### src/rtl/spi_pkg.sv
// Shared definitions for the SPI register-bus responder: state encoding,
// default command codes and the default SPI mode (CPOL=0 / CPHA=1).
package spi_pkg;

    typedef enum logic [1:0] {
        ST_IDLE = 2'd0,
        ST_CMD  = 2'd1,
        ST_ADDR = 2'd2,
        ST_DATA = 2'd3
    } state_t;

    localparam logic [7:0] CMD_WR_DEF = 8'h02;
    localparam logic [7:0] CMD_RD_DEF = 8'h03;

    localparam logic CPOL_DEF = 1'b0;
    localparam logic CPHA_DEF = 1'b1;

    // Register addresses wrap 8'hFF -> 8'h00 silently.
    function automatic logic [7:0] addr_next(input logic [7:0] addr);
        return addr + 8'd1;
    endfunction

endpackage

### src/rtl/spi_slv_sync.sv
// Brings the asynchronous SPI pins into the clk_i domain: two-flop
// synchronizers on SCK/CSN/MOSI plus a history flop on SCK and CSN so their
// edges appear as single-cycle pulses. All three pins see the same depth, so
// MOSI is aligned with the SCK edge that qualifies it.
module spi_slv_sync
    import spi_pkg::*;
#(
    parameter logic CPOL = CPOL_DEF
) (
    input  logic clk_i,
    input  logic rst_n,
    input  logic spi_clk_i,
    input  logic spi_csn_i,
    input  logic spi_mosi_i,
    output logic sck_rise,
    output logic sck_fall,
    output logic csn_rise,
    output logic csn_fall,
    output logic csn_lvl,
    output logic mosi
);

    logic sck_p0, sck_p1, sck_p2;
    logic csn_p0, csn_p1, csn_p2;
    logic mosi_p0, mosi_p1;

    // Synchronizer chains; reset to the idle bus levels so no edge is seen
    always_ff @(posedge clk_i or negedge rst_n) begin
        if (!rst_n) begin
            sck_p0  <= CPOL;
            sck_p1  <= CPOL;
            sck_p2  <= CPOL;
            csn_p0  <= 1'b1;
            csn_p1  <= 1'b1;
            csn_p2  <= 1'b1;
            mosi_p0 <= 1'b0;
            mosi_p1 <= 1'b0;
        end else begin
            sck_p0  <= spi_clk_i;
            sck_p1  <= sck_p0;
            sck_p2  <= sck_p1;
            csn_p0  <= spi_csn_i;
            csn_p1  <= csn_p0;
            csn_p2  <= csn_p1;
            mosi_p0 <= spi_mosi_i;
            mosi_p1 <= mosi_p0;
        end
    end

    assign sck_rise = sck_p1 & ~sck_p2;
    assign sck_fall = ~sck_p1 & sck_p2;
    assign csn_rise = csn_p1 & ~csn_p2;
    assign csn_fall = ~csn_p1 & csn_p2;
    assign csn_lvl  = csn_p1;
    assign mosi     = mosi_p1;

endmodule

### src/rtl/slave_spi.sv
// SPI responder bridging CMD/ADDR/DATA frames onto an 8-bit register bus.
// Write frames issue one reg_wr_o strobe per data byte with auto-increment;
// read frames prefetch reg_rdata_i into the TX shifter one byte ahead.
// Optional feature: define SPI_SLV_MISO_OE_EN to add spi_miso_oe_o for a
// shared MISO line (high only while read data is being shifted out).
module slave_spi
    import spi_pkg::*;
#(
    parameter logic       CPOL   = CPOL_DEF,
    parameter logic       CPHA   = CPHA_DEF,
    parameter logic [7:0] CMD_WR = CMD_WR_DEF,
    parameter logic [7:0] CMD_RD = CMD_RD_DEF
) (
    input  logic       clk_i,
    input  logic       rst_n,
    input  logic       spi_clk_i,
    input  logic       spi_csn_i,
    input  logic       spi_mosi_i,
    output logic       spi_miso_o,
`ifdef SPI_SLV_MISO_OE_EN
    output logic       spi_miso_oe_o,
`endif
    output logic [7:0] reg_addr_o,
    output logic [7:0] reg_wdata_o,
    output logic       reg_wr_o,
    output logic       reg_rd_o,
    input  logic [7:0] reg_rdata_i,
    output logic [7:0] rx_byte_o,
    output logic       rx_vld_o,
    output logic       frame_done_o
);

    logic sck_rise, sck_fall, csn_rise, csn_fall, csn_lvl, mosi;

    spi_slv_sync #(.CPOL(CPOL)) u_sync (
        .clk_i      (clk_i),
        .rst_n      (rst_n),
        .spi_clk_i  (spi_clk_i),
        .spi_csn_i  (spi_csn_i),
        .spi_mosi_i (spi_mosi_i),
        .sck_rise   (sck_rise),
        .sck_fall   (sck_fall),
        .csn_rise   (csn_rise),
        .csn_fall   (csn_fall),
        .csn_lvl    (csn_lvl),
        .mosi       (mosi)
    );

    state_t     state;
    logic [2:0] bit_cnt;
    logic [7:0] rx_shift;
    logic [7:0] cmd;
    logic [7:0] tx;
    logic       miso_q;
    logic       got_byte;
    logic       rd_pend;
    logic       load_pend;

    logic       lead, trail, active;
    logic       sample_evt, drive_evt, done_now;
    logic [7:0] byte_now;
    logic       rd_data, miso_bit;

    assign lead       = CPOL ? sck_fall : sck_rise;
    assign trail      = CPOL ? sck_rise : sck_fall;
    // SCK edges only count inside a frame; IDLE also covers CSN-high time.
    assign active     = (state != ST_IDLE);
    assign sample_evt = active && (CPHA ? trail : lead);
    assign drive_evt  = active && (CPHA ? lead : trail);
    assign byte_now   = {rx_shift[6:0], mosi};
    assign done_now   = sample_evt && (bit_cnt == 3'd7);

    assign rd_data  = (state == ST_DATA) && (cmd == CMD_RD) && !csn_lvl;
    // CPHA=1 drives from a flop updated on the leading edge; CPHA=0 presents
    // the TX MSB directly so the first bit is valid before the first edge.
    assign miso_bit   = CPHA ? miso_q : tx[7];
    assign spi_miso_o = rd_data ? miso_bit : 1'b0;
`ifdef SPI_SLV_MISO_OE_EN
    assign spi_miso_oe_o = rd_data;
`endif

    // Frame FSM, byte assembly, register-bus strobes and TX shifting
    always_ff @(posedge clk_i or negedge rst_n) begin
        if (!rst_n) begin
            state        <= ST_IDLE;
            bit_cnt      <= 3'd0;
            rx_shift     <= 8'd0;
            cmd          <= 8'd0;
            tx           <= 8'd0;
            miso_q       <= 1'b0;
            got_byte     <= 1'b0;
            rd_pend      <= 1'b0;
            load_pend    <= 1'b0;
            reg_addr_o   <= 8'd0;
            reg_wdata_o  <= 8'd0;
            reg_wr_o     <= 1'b0;
            reg_rd_o     <= 1'b0;
            rx_byte_o    <= 8'd0;
            rx_vld_o     <= 1'b0;
            frame_done_o <= 1'b0;
        end else begin
            reg_wr_o     <= 1'b0;
            reg_rd_o     <= 1'b0;
            rx_vld_o     <= 1'b0;
            frame_done_o <= 1'b0;
            // Register file answers one cycle after the request is seen.
            load_pend    <= reg_rd_o;

            if (reg_wr_o)
                reg_addr_o <= addr_next(reg_addr_o);

            if (rd_pend) begin
                rd_pend    <= 1'b0;
                reg_addr_o <= addr_next(reg_addr_o);
                reg_rd_o   <= 1'b1;
            end

            // CPHA=0 skips the drive edge that follows a byte's last sample:
            // the next byte's MSB is already sitting in tx[7].
            if (drive_evt && state == ST_DATA && cmd == CMD_RD &&
                (CPHA || bit_cnt != 3'd0)) begin
                miso_q <= tx[7];
                tx     <= {tx[6:0], 1'b0};
            end

            if (load_pend)
                tx <= reg_rdata_i;

            if (csn_fall) begin
                state    <= ST_CMD;
                bit_cnt  <= 3'd0;
                rx_shift <= 8'd0;
                tx       <= 8'd0;
                miso_q   <= 1'b0;
                got_byte <= 1'b0;
                rd_pend  <= 1'b0;
            end else if (active) begin
                if (sample_evt) begin
                    bit_cnt  <= bit_cnt + 3'd1;
                    rx_shift <= byte_now;
                    if (bit_cnt == 3'd7) begin
                        rx_byte_o <= byte_now;
                        rx_vld_o  <= 1'b1;
                        got_byte  <= 1'b1;
                        case (state)
                            ST_CMD: begin
                                cmd   <= byte_now;
                                state <= ST_ADDR;
                            end
                            ST_ADDR: begin
                                reg_addr_o <= byte_now;
                                reg_rd_o   <= (cmd == CMD_RD);
                                state      <= ST_DATA;
                            end
                            ST_DATA: begin
                                if (cmd == CMD_WR) begin
                                    reg_wdata_o <= byte_now;
                                    reg_wr_o    <= 1'b1;
                                end else if (cmd == CMD_RD) begin
                                    rd_pend <= 1'b1;
                                end
                            end
                            default: state <= ST_IDLE;
                        endcase
                    end
                end
                // A byte finishing in the same cycle still completes above.
                if (csn_rise) begin
                    state <= ST_IDLE;
                    if (done_now || (got_byte && bit_cnt == 3'd0 && !sample_evt))
                        frame_done_o <= 1'b1;
                end
            end
        end
    end

endmodule

### config.mk
export PLATFORM = ihp-sg13g2
export DESIGN_NAME = slave_spi
export DESIGN_NICKNAME = d
export VERILOG_FILES = /design/src/rtl/spi_pkg.sv /design/src/rtl/spi_slv_sync.sv /design/src/rtl/slave_spi.sv
export SDC_FILE = /design/constraint.sdc
export NUM_CORES = 1
export LEC_CHECK = 0
export ABC_AREA = 1
export ABC_CLOCK_PERIOD_IN_PS = 1200
export BUFFER_PORTS_ARGS = -buffer_cell sg13g2_buf_2
export CORE_MARGIN = 22
export CORE_UTILIZATION = 51
export CTS_CLUSTER_SIZE = 5
export DETAILED_ROUTE_END_ITERATION = 6
export PLACE_DENSITY = 0.82
export SYNTH_ARGS = -nofsm -noshare
export SYNTH_HDL_FRONTEND = slang
export SYNTH_HIERARCHICAL = 1
export SYNTH_SLANG_ARGS = --single-unit
### constraint.sdc
create_clock -name clk_i -period 1.2 [get_ports clk_i]
set_input_delay 0.12 -clock clk_i [delete_from_list [all_inputs] [get_ports clk_i]]
set_output_delay 0.12 -clock clk_i [all_outputs]
set_load 0.02 [all_outputs]
==> flow_summary.toml, run 1 <==
[timing]
max_freq_mhz = 780.6
maxSlewHeadroom_pct = 90.93
finalCritPeriodShare_pct = 106.8
hold_viol = 0
period_needed_ns = 1.281
setup_ws_ns = -0.08103
rsz0062_at_grt = "true"
setup_violations = 9
max_slew.worst_pin.slew_ns = 0.2273
drv_slew = 0
skew_ns = 0.008711
drv_fanout = 1

[logic_synthesis]
yosysSeqAreaShare_pct = 63.33
synth_cells = 302
synth_fp_nets = 315
syn_area_um2 = 5260
synth.avg_cell_area_um2 = 17.42
ys_types = 23
synth-seq-cells = 68
yosysWarnings = 4

[outcome]
violations = "max-fanout violations, negative setup slack"
status = "finished, violations left"

[setup_path]
cp.required_ns = 1.42
crit_type = "flip-flop to flip-flop"
critPathArrivalTime_ns = 1.50
crit_start = "cmd[0]$_DFFE_PN0P_"
reg2reg_from = "cmd[0]$_DFFE_PN0P_"
worst_path_most_repeated_cell = "buf_1"
crit_chain = "inv_1 > nor3_2 > nor2b_2 > buf_1 > buf_1 > buf_1 > buf_1 > buf_1 > buf_1 > buf_1 > buf_1 > mux2_1"
crit_buf_inv = 9
crit_fanout = 3
cp-start-kind = "flip-flop"
cp_top_family = "buffers and inverters"
max_stage_delay_ns = 0.18
cpMaxStageDelayCell = "dfrbpq_1"
end_kind = "flip-flop"

[placed_design]
placement.io_buffers = 41
pre_cts_slack_ns = -0.009207
hpwl_um = 6618
gp_congestion = 0.5004
placed_area_um2 = 5766

[routing]
drc = 0
metal2Wirelength_um = 5470
route.metal4.wl_um = 256
routed_wl_um = 9354
dr.pass1.iters = 4
drt_iter0_drc = 140
wl_per_cell_um = 22.22
drtAntennaViolNets = 0
vias = 2297
wl_metal3_um = 3627
vias_per_cell = 5.456

[floorplanning]
io_pins = 42
core_um2 = 9954
start_util_pct = 52.84
tap_cells = 0
row_count = 26
die_x_um = 145.6
die_area_um2 = 21190
die_y_um = 145.6

[clock_network]
cts-root-buf = "buf_4"
htreeDepth = 4
cts_tree = "done"
cts.sinks = 68
cts_buffers = 17
clkTransAtPathRegs_ns = 0.03
clock_latency_ns = 0.34
clockBufferDepth = 2

[final_layout]
area.growth.synth_to_final_pct = 25.08
antennaDiodeCount = 0
fin_nets = 424
regArea_um2 = 3335
fillCellCount = 466
postLayoutCellArea_um2 = 6579
drive_gt1_share_pct = 23.04
multi_input_area_um2 = 1597

[hold_path]
hold_class = "primary input to flip-flop"
hold_start = "reg_rdata_i[3]"

[power_and_ir_drop]
p_leak_nw = 257.6
powerDensity_nw_per_um2 = 745.2
irDropWorstVdd_mv = 8.285

[global_routing]
grt_max_degree = 17
first_global_vias = 2314
grt_pass1_wl_um = 14510
antenna_found_initial = 0
overflow = 0
grt_use_total_pct = 6.210

[flow_run]
max_cap_violations = 0
-- cells in the final DEF, fill, tap and decap left out, drive strengths merged --
| master | n |
|---|---|
| mux2 | 1 |
| or3 | 1 |
| dlygate4sd3 | 5 |
| nor2b | 1 |
| a21o | 2 |
| nand3 | 21 |
| o21ai | 54 |
| nand2b | 3 |
| nor2 | 21 |
| nand2 | 49 |
| xnor2 | 1 |
| nor4 | 1 |
| nor3 | 9 |
| dfrbpq | 68 |
| inv | 57 |
| a21oi | 15 |
| buf | 112 |
-- power by group --
| part | total [mW] | switching [mW] | internal, mW |
|---|---|---|---|
| logic | 0.130 | 0.0819 | 0.0480 |
| clock network | 1.66 | 0.627 | 1.03 |
| registers | 3.11 | 0.0153 | 3.10 |
-- layer usage --
layer	track usage (%)	share of wire (%)
Metal3	8.865	39
Metal5	0	0
Metal4	0.1737	2.7
Metal2	16.81	58
-- metrics by stage --
stage	hold slack (ns)	power [mW]	util [%]	setup TNS (ns)	std cells
3_5_place_dp	0.1867	3.259	57.93	-0.009207	363
6_report	0.06755	4.903	66.10	-0.1684	421
2_1_floorplan	0.1522	3.193	-	0	302
3_3_place_gp	0.1842	3.254	57.93	0	363
4_1_cts	0.05935	4.913	64.86	0	414
5_1_grt	0.05027	5.019	66.10	-2.495	421
-- worst reg2reg max path, stage by stage, from the launching register on --
cell and delay, ns:
dfrbpq_1 0.18, inv_1 0.06, nor3_2 0.09, nor2b_2 0.17
buf_1 0.10, buf_1 0.07, buf_1 0.06, buf_1 0.07
buf_1 0.07, buf_1 0.07, buf_1 0.06, buf_1 0.07
mux2_1 0.10
-- flip-flops by register name, indices dropped and copies added, names as in the netlist, 2 cells and up --
name	flops
cmd	8
reg_addr_o	8
reg_wdata_o	8
rx_byte_o	8
tx	8
rx_shift	7
bit_cnt	3
state	2
-- repair_timing --
item,in CTS,in global routing
setup buffers,17,9
gates resized for setup,6,14
setup endpoints to repair,3,45
endpoints found under the hold margin,5,0
pin swaps,0,3
gates cloned,0,0
hold buffers,5,0
-- area by class of cell --
cell class                      instances  area share, %
Clock buffer                           17          5.957
Clock inverter                         12         0.9928
Inverter                               45          3.944
Timing Repair Buffer                  100          14.15
Multi-Input combinational cell        179          24.27
Sequential cell                        68          50.69
-- kinds of logic after synthesis --
| family | count (synthesis) | share of synthesized area [%] |
|---|---|---|
| multiplexers | 1 | 0.3449 |
| flip-flops | 68 | 63.33 |
| AO/OA/AOI/OAI | 71 | 12.38 |
| XOR/XNOR | 1 | 0.2760 |
| buffers and inverters | 55 | 7.071 |
| AND/OR/NAND/NOR | 106 | 16.59 |
-- cells in the mapped netlist, drive strengths merged --
| master | count | area (µm²) |
|---|---|---|
| dfrbpq | 68 | 3331 |
| o21ai | 54 | 489.9 |
| nand2 | 49 | 359.3 |
| inv | 45 | 259.5 |
| nand3 | 21 | 190.5 |
| nor2 | 21 | 181.4 |
| a21oi | 15 | 136.1 |
| buf | 10 | 112.5 |
| nor3 | 9 | 81.65 |
| nand2b | 3 | 27.22 |
| a21o | 2 | 25.40 |
| mux2 | 1 | 18.14 |
| nor2b | 1 | 9.072 |
| nor4 | 1 | 10.89 |
| or3 | 1 | 12.70 |
| xnor2 | 1 | 14.52 |
-- worst paths after layout --
path,endpoint,slack (ns),cells past startpoint
worst min-delay path,tx[3]$_DFFE_PN0P_,0.07,5
min in group asynchronous,u_sync/csn_p0$_DFF_PN1_,0.34,2
worst max register to register,reg_rd_o$_DFF_PN0_,-0.08,12
max in group asynchronous,reg_addr_o[1]$_DFF_PN0_,0.39,4
worst min register to register,u_sync/sck_p1$_DFF_PN0_,0.19,0
worst max-delay path,reg_rd_o$_DFF_PN0_,-0.08,12
(Power assumes the default switching activity.)
==> inputs of run 2 (changes only) <==
CORE_ASPECT_RATIO = 0.9   (was unset)
SKIP_CTS_REPAIR_TIMING = 1   (was unset)
==> run 2 against run 1 <==
  * The run still ends with max-fanout violations, negative setup slack unresolved
  * Hold slack got worse by 0.029 ns
  * Die area about the same
  * Sequential power barely moved
  * Register-to-register slack improved by 0.06 ns
  * Combinational power up 10%
==> flow_summary.toml, run 2 (synthesis gave the netlist of run 1 again) <==
[outcome]
status = "finished, violations left"
violations = "max-fanout violations, negative setup slack"

[setup_path]
crit_fanout = 2
crit_chain = "nor2_2 > nand3_1 > nor2b_1 > buf_2 > nand2_2 > nor3_2 > buf_2"
crit_type = "flip-flop to output port"
cp_top_family = "simple AND/OR/NAND/NOR gates"
end_kind = "output port"
cp.required_ns = 1.08
crit_buf_inv = 2
cpMaxStageDelayCell = "dfrbpq_2"
critPathArrivalTime_ns = 1.19
max_stage_delay_ns = 0.19
worst_path_most_repeated_cell = "buf_2"
cp-start-kind = "flip-flop"

[routing]
vias = 2416
wl_per_cell_um = 23.55
drt_iter0_drc = 185
drc = 0
dr.pass1.iters = 4
routed_wl_um = 9726
vias_per_cell = 5.850
drtAntennaViolNets = 0

[clock_network]
clock_latency_ns = 0.33
cts.sinks = 68
clockBufferDepth = 2
cts_buffers = 17
cts_tree = "done"
htreeDepth = 4
cts-root-buf = "buf_4"
clkTransAtPathRegs_ns = 0.03

[timing]
finalCritPeriodShare_pct = 109.4
hold_ws_ns = 0.03831
tns_ns = -0.1443
max_slew.worst_pin.slew_ns = 0.2172
drv_slew = 0
setup_ws_ns = -0.1131
maxSlewHeadroom_pct = 91.34
setup_violations = 3
rsz0062_at_grt = "true"
skew_ns = 0.003388
hold_viol = 0
drv_fanout = 1
period_needed_ns = 1.313
max_freq_mhz = 761.6

[floorplanning]
row_count = 25
core_um2 = 10070
io_pins = 42
die_y_um = 140.3
start_util_pct = 52.23
die_area_um2 = 21200
tap_cells = 0
die_x_um = 151.1

[final_layout]
fillCellCount = 484
area.growth.synth_to_final_pct = 24.08
drive_gt1_share_pct = 27.12
fin_nets = 416
final_cell_mix = "63 x dfrbpq_1, 54 x o21ai_1, 52 x buf_2"
final_util_pct = 64.81
antennaDiodeCount = 0
postLayoutCellArea_um2 = 6526
layout_commonest_cell = "dfrbpq_1"

[global_routing]
grt_pass1_wl_um = 14590
antenna_found_initial = 0
overflow = 0
first_global_vias = 2321
grt_max_degree = 17
grt_use_total_pct = 6.252

[placed_design]
pre_cts_slack_ns = -0.03726
gp_congestion = 0.4971
placed_area_um2 = 5812
hpwl_um = 7094
placement.io_buffers = 41

[hold_path]
hold_class = "primary input to asynchronous set/reset pin"

[power_and_ir_drop]
powerDensity_nw_per_um2 = 752.2
irDropWorstVdd_mv = 7.781
p_leak_nw = 265.4

[flow_run]
max_cap_violations = 0
==> run 2: path summary, 6_finish.rpt <==
kind,slack [ns],end,cells past startpoint,startpoint
worst min register to register,0.19,u_sync/mosi$_DFF_PN0_,0,u_sync/mosi_p0$_DFF_PN0_
worst max register to register,-0.02,reg_wdata_o[7]$_DFFE_PN0P_,10,bit_cnt[1]$_DFFE_PN0P_
max in group asynchronous,0.76,u_sync/sck_p1$_DFF_PN0_,3,rst_n
worst min-delay path,0.04,rx_shift[0]$_DFFE_PN0P_,1,rst_n
min in group clk_i,0.08,tx[7]$_DFFE_PN0P_,4,reg_rdata_i[7]
worst max-delay path,-0.11,spi_miso_o,7,cmd[4]$_DFFE_PN0P_
==> run 2: layout make-up <==
type / instances / area, µm² / area share, %
clock inverters: 12 / 65.32 / 1.001
multi-input cells: 179 / 1637 / 25.08
inverters: 45 / 263.1 / 4.031
flip-flops and latches: 68 / 3340 / 51.18
clock buffers: 17 / 391.9 / 6.005
repair buffers: 92 / 829.2 / 12.71
==> run 2: routing by layer <==
layer   part of all wire, %  wire (µm)  up-vias  track usage, %
Metal4                  4.3        421        4          0.1963
Metal2                   54       5243     1072           15.92
Metal5                 0.25         24        -               0
Metal3                   41       4036       89           9.593
Metal1                    -          -     1251               -
==> run 2: power breakdown <==
| part | switching (mW) | total, mW | internal [mW] |
|---|---|---|---|
| Clock | 0.618 | 1.65 | 1.03 |
| Sequential | 0.0168 | 3.12 | 3.10 |
| Combinational | 0.0891 | 0.143 | 0.0535 |
| Total | 0.724 | 4.91 | 4.18 |
==> run 2: per-stage QoR <==
stage | instances | total power, mW
after floorplan | 302 | 3.193
final | 413 | 4.909
after CTS | 397 | 4.914
after detailed placement | 368 | 3.264
after global placement | 368 | 3.259
after global routing | 413 | 5.036
==> inputs of run 3 (changes only) <==
CORE_MARGIN = unset   (was 22)
SETUP_SLACK_MARGIN = 0.02   (was unset)
==> run 3 against run 2 <==
  * Clock-buffer cell count unchanged
  * Total power increased by 0.43%
  * Critical path depth decreased by 1
  * The run still ends with max-fanout violations, negative setup slack unresolved
  * First-iteration DRC count decreased by 15%
  * Wire length decreased by 3.1%
  * Clock power about the same
==> flow_summary.toml, run 3 (synthesis gave the netlist of run 1 again) <==
[routing]
drc = 0
dr.pass1.iters = 4
vias = 2371
vias_per_cell = 5.672
wl_per_cell_um = 22.56
drt_iter0_drc = 157
routed_wl_um = 9429
drtAntennaViolNets = 0

[setup_path]
end_kind = "output port"
cp-start-kind = "flip-flop"
reg2reg_from = "cmd[7]$_DFFE_PN0P_"
crit_fanout = 3
r2r_setup_slack_ns = 0.02
cp.required_ns = 1.08
crit_type = "flip-flop to output port"
cpMaxStageDelayCell = "dfrbpq_2"
worst_r2r_path_depth = 7
crit_chain = "nor2_2 > nand3_1 > nor2b_2 > nand2_2 > nor3_2 > buf_2"
critPathArrivalTime_ns = 1.11
cp_top_family = "simple AND/OR/NAND/NOR gates"
crit_buf_inv = 1
timing.rr.end = "reg_wdata_o[6]$_DFFE_PN0P_"
max_stage_delay_ns = 0.19

[placed_design]
placement.io_buffers = 41
hpwl_um = 6862
gp_congestion = 0.4844

[timing]
drv_fanout = 1
hold_viol = 0
max_freq_mhz = 815.3
max_slew.worst_pin.slew_ns = 0.2251
tns_ns = -0.02652
setup_ws_ns = -0.02652
drv_slew = 0
rsz0062_at_grt = "true"
skew_ns = 0.002824
period_needed_ns = 1.227
maxSlewHeadroom_pct = 91.02
finalCritPeriodShare_pct = 102.2
setup_violations = 1
hold_ws_ns = 0.08464

[power_and_ir_drop]
irDropWorstVdd_mv = 8.160
p_leak_nw = 256.8
powerDensity_nw_per_um2 = 737.7

[floorplanning]
start_util_pct = 52.23
die_x_um = 142.1
row_count = 25
core_um2 = 10070
die_area_um2 = 18660
die_y_um = 131.3
tap_cells = 0
io_pins = 42

[final_layout]
multi_input_area_um2 = 1684
fillCellCount = 481
regArea_um2 = 3351
area.growth.synth_to_final_pct = 27.04
antennaDiodeCount = 0
layout_commonest_cell = "dfrbpq_1"
drive_gt1_share_pct = 31.34
final_cell_mix = "57 x dfrbpq_1, 54 x o21ai_1, 48 x buf_2"
fin_nets = 421

[hold_path]
whs_endpoint = "tx[7]$_DFFE_PN0P_"
hold_path_depth = 4
hold_class = "primary input to flip-flop"
hold_start = "reg_rdata_i[7]"

[global_routing]
grt_max_degree = 17
grt_use_total_pct = 6.929
antenna_found_initial = 0
grt_pass1_wl_um = 14640
first_global_vias = 2349
overflow = 0

[clock_network]
clock_latency_ns = 0.33
cts_tree = "done"
cts.sinks = 68
cts_buffers = 17
cts-root-buf = "buf_4"
clkTransAtPathRegs_ns = 0.03
clockBufferDepth = 2
htreeDepth = 4

[flow_run]
max_cap_violations = 0

[outcome]
violations = "max-fanout violations, negative setup slack"
status = "finished, violations left"
run 3: cell count changes in the layout (fill, tap and decap cells not counted), moves of 4 or more:
| cell | previous run | this run |
|---|---|---|
| dfrbpq_2 | 5 | 11 |
| nand2_1 | 40 | 35 |
| buf_2 | 52 | 48 |
| nand2_2 | 9 | 14 |
| dfrbpq_1 | 63 | 57 |
run 3: area by class of cell:
cell class,count,share of cell area [%]
inverter,45,4.018
clock buffer,17,5.865
sequential,68,50.15
timing repair buffer,97,13.79
multi-input combinational,179,25.20
clock inverter,12,0.9775
run 3: how the worst max path moves through the flow:
stage                       startpoint                         end  slack (ns)  cells after the start
2_1_floorplan  u_sync/sck_p2$_DFF_PN0_          cmd[1]$_DFFE_PN0P_        0.08                     12
3_3_place_gp      state[0]$_DFFE_PN0P_  reg_wdata_o[2]$_DFFE_PN0P_       0.003                      7
3_5_place_dp      state[0]$_DFFE_PN0P_  reg_wdata_o[0]$_DFFE_PN0P_       -0.03                      8
4_1_cts             cmd[0]$_DFFE_PN0P_                  spi_miso_o       -0.14                      6
5_1_grt             cmd[7]$_DFFE_PN0P_                  spi_miso_o       -0.09                      6
6_report            cmd[7]$_DFFE_PN0P_                  spi_miso_o       -0.03                      6
run 3: per-stage QoR:
| step | worst slack (ns) | utilization, % | total power, mW | area (µm²) | std cells |
|---|---|---|---|---|---|
| final | -0.02652 | 66.36 | 4.930 | 6682 | 418 |
| after floorplan | 0.08277 | - | 3.193 | 5260 | 302 |
| after detailed placement | -0.02931 | 57.75 | 3.262 | 5815 | 369 |
| after CTS | -0.1448 | 62.29 | 4.916 | 6272 | 398 |
| after global routing | -0.08964 | 66.36 | 5.069 | 6682 | 418 |
| after global placement | 0.003233 | 57.75 | 3.258 | 5815 | 369 |
run 3: power breakdown:
| part | internal (mW) | switching (mW) | total [mW] |
|---|---|---|---|
| Combinational | 0.0554 | 0.0897 | 0.145 |
| Clock | 1.03 | 0.633 | 1.67 |
| Sequential | 3.10 | 0.0172 | 3.12 |
run 3: worst reg2reg max path, delay by kind of cell (launching register included):
| family | cells | stage delay, ns |
|---|---|---|
| AO/OA/AOI/OAI | 1 | 0.09 |
| flip-flops | 1 | 0.19 |
| buffers and inverters | 2 | 0.23 |
| AND/OR/NAND/NOR | 4 | 0.54 |
run 3: per-layer routing:
metal | GRT usage [%] | wire length, µm
Metal2 | 17.57 | 5348
Metal3 | 10.82 | 3972
Metal4 | 0 | 108
Metal5 | 0 | 0
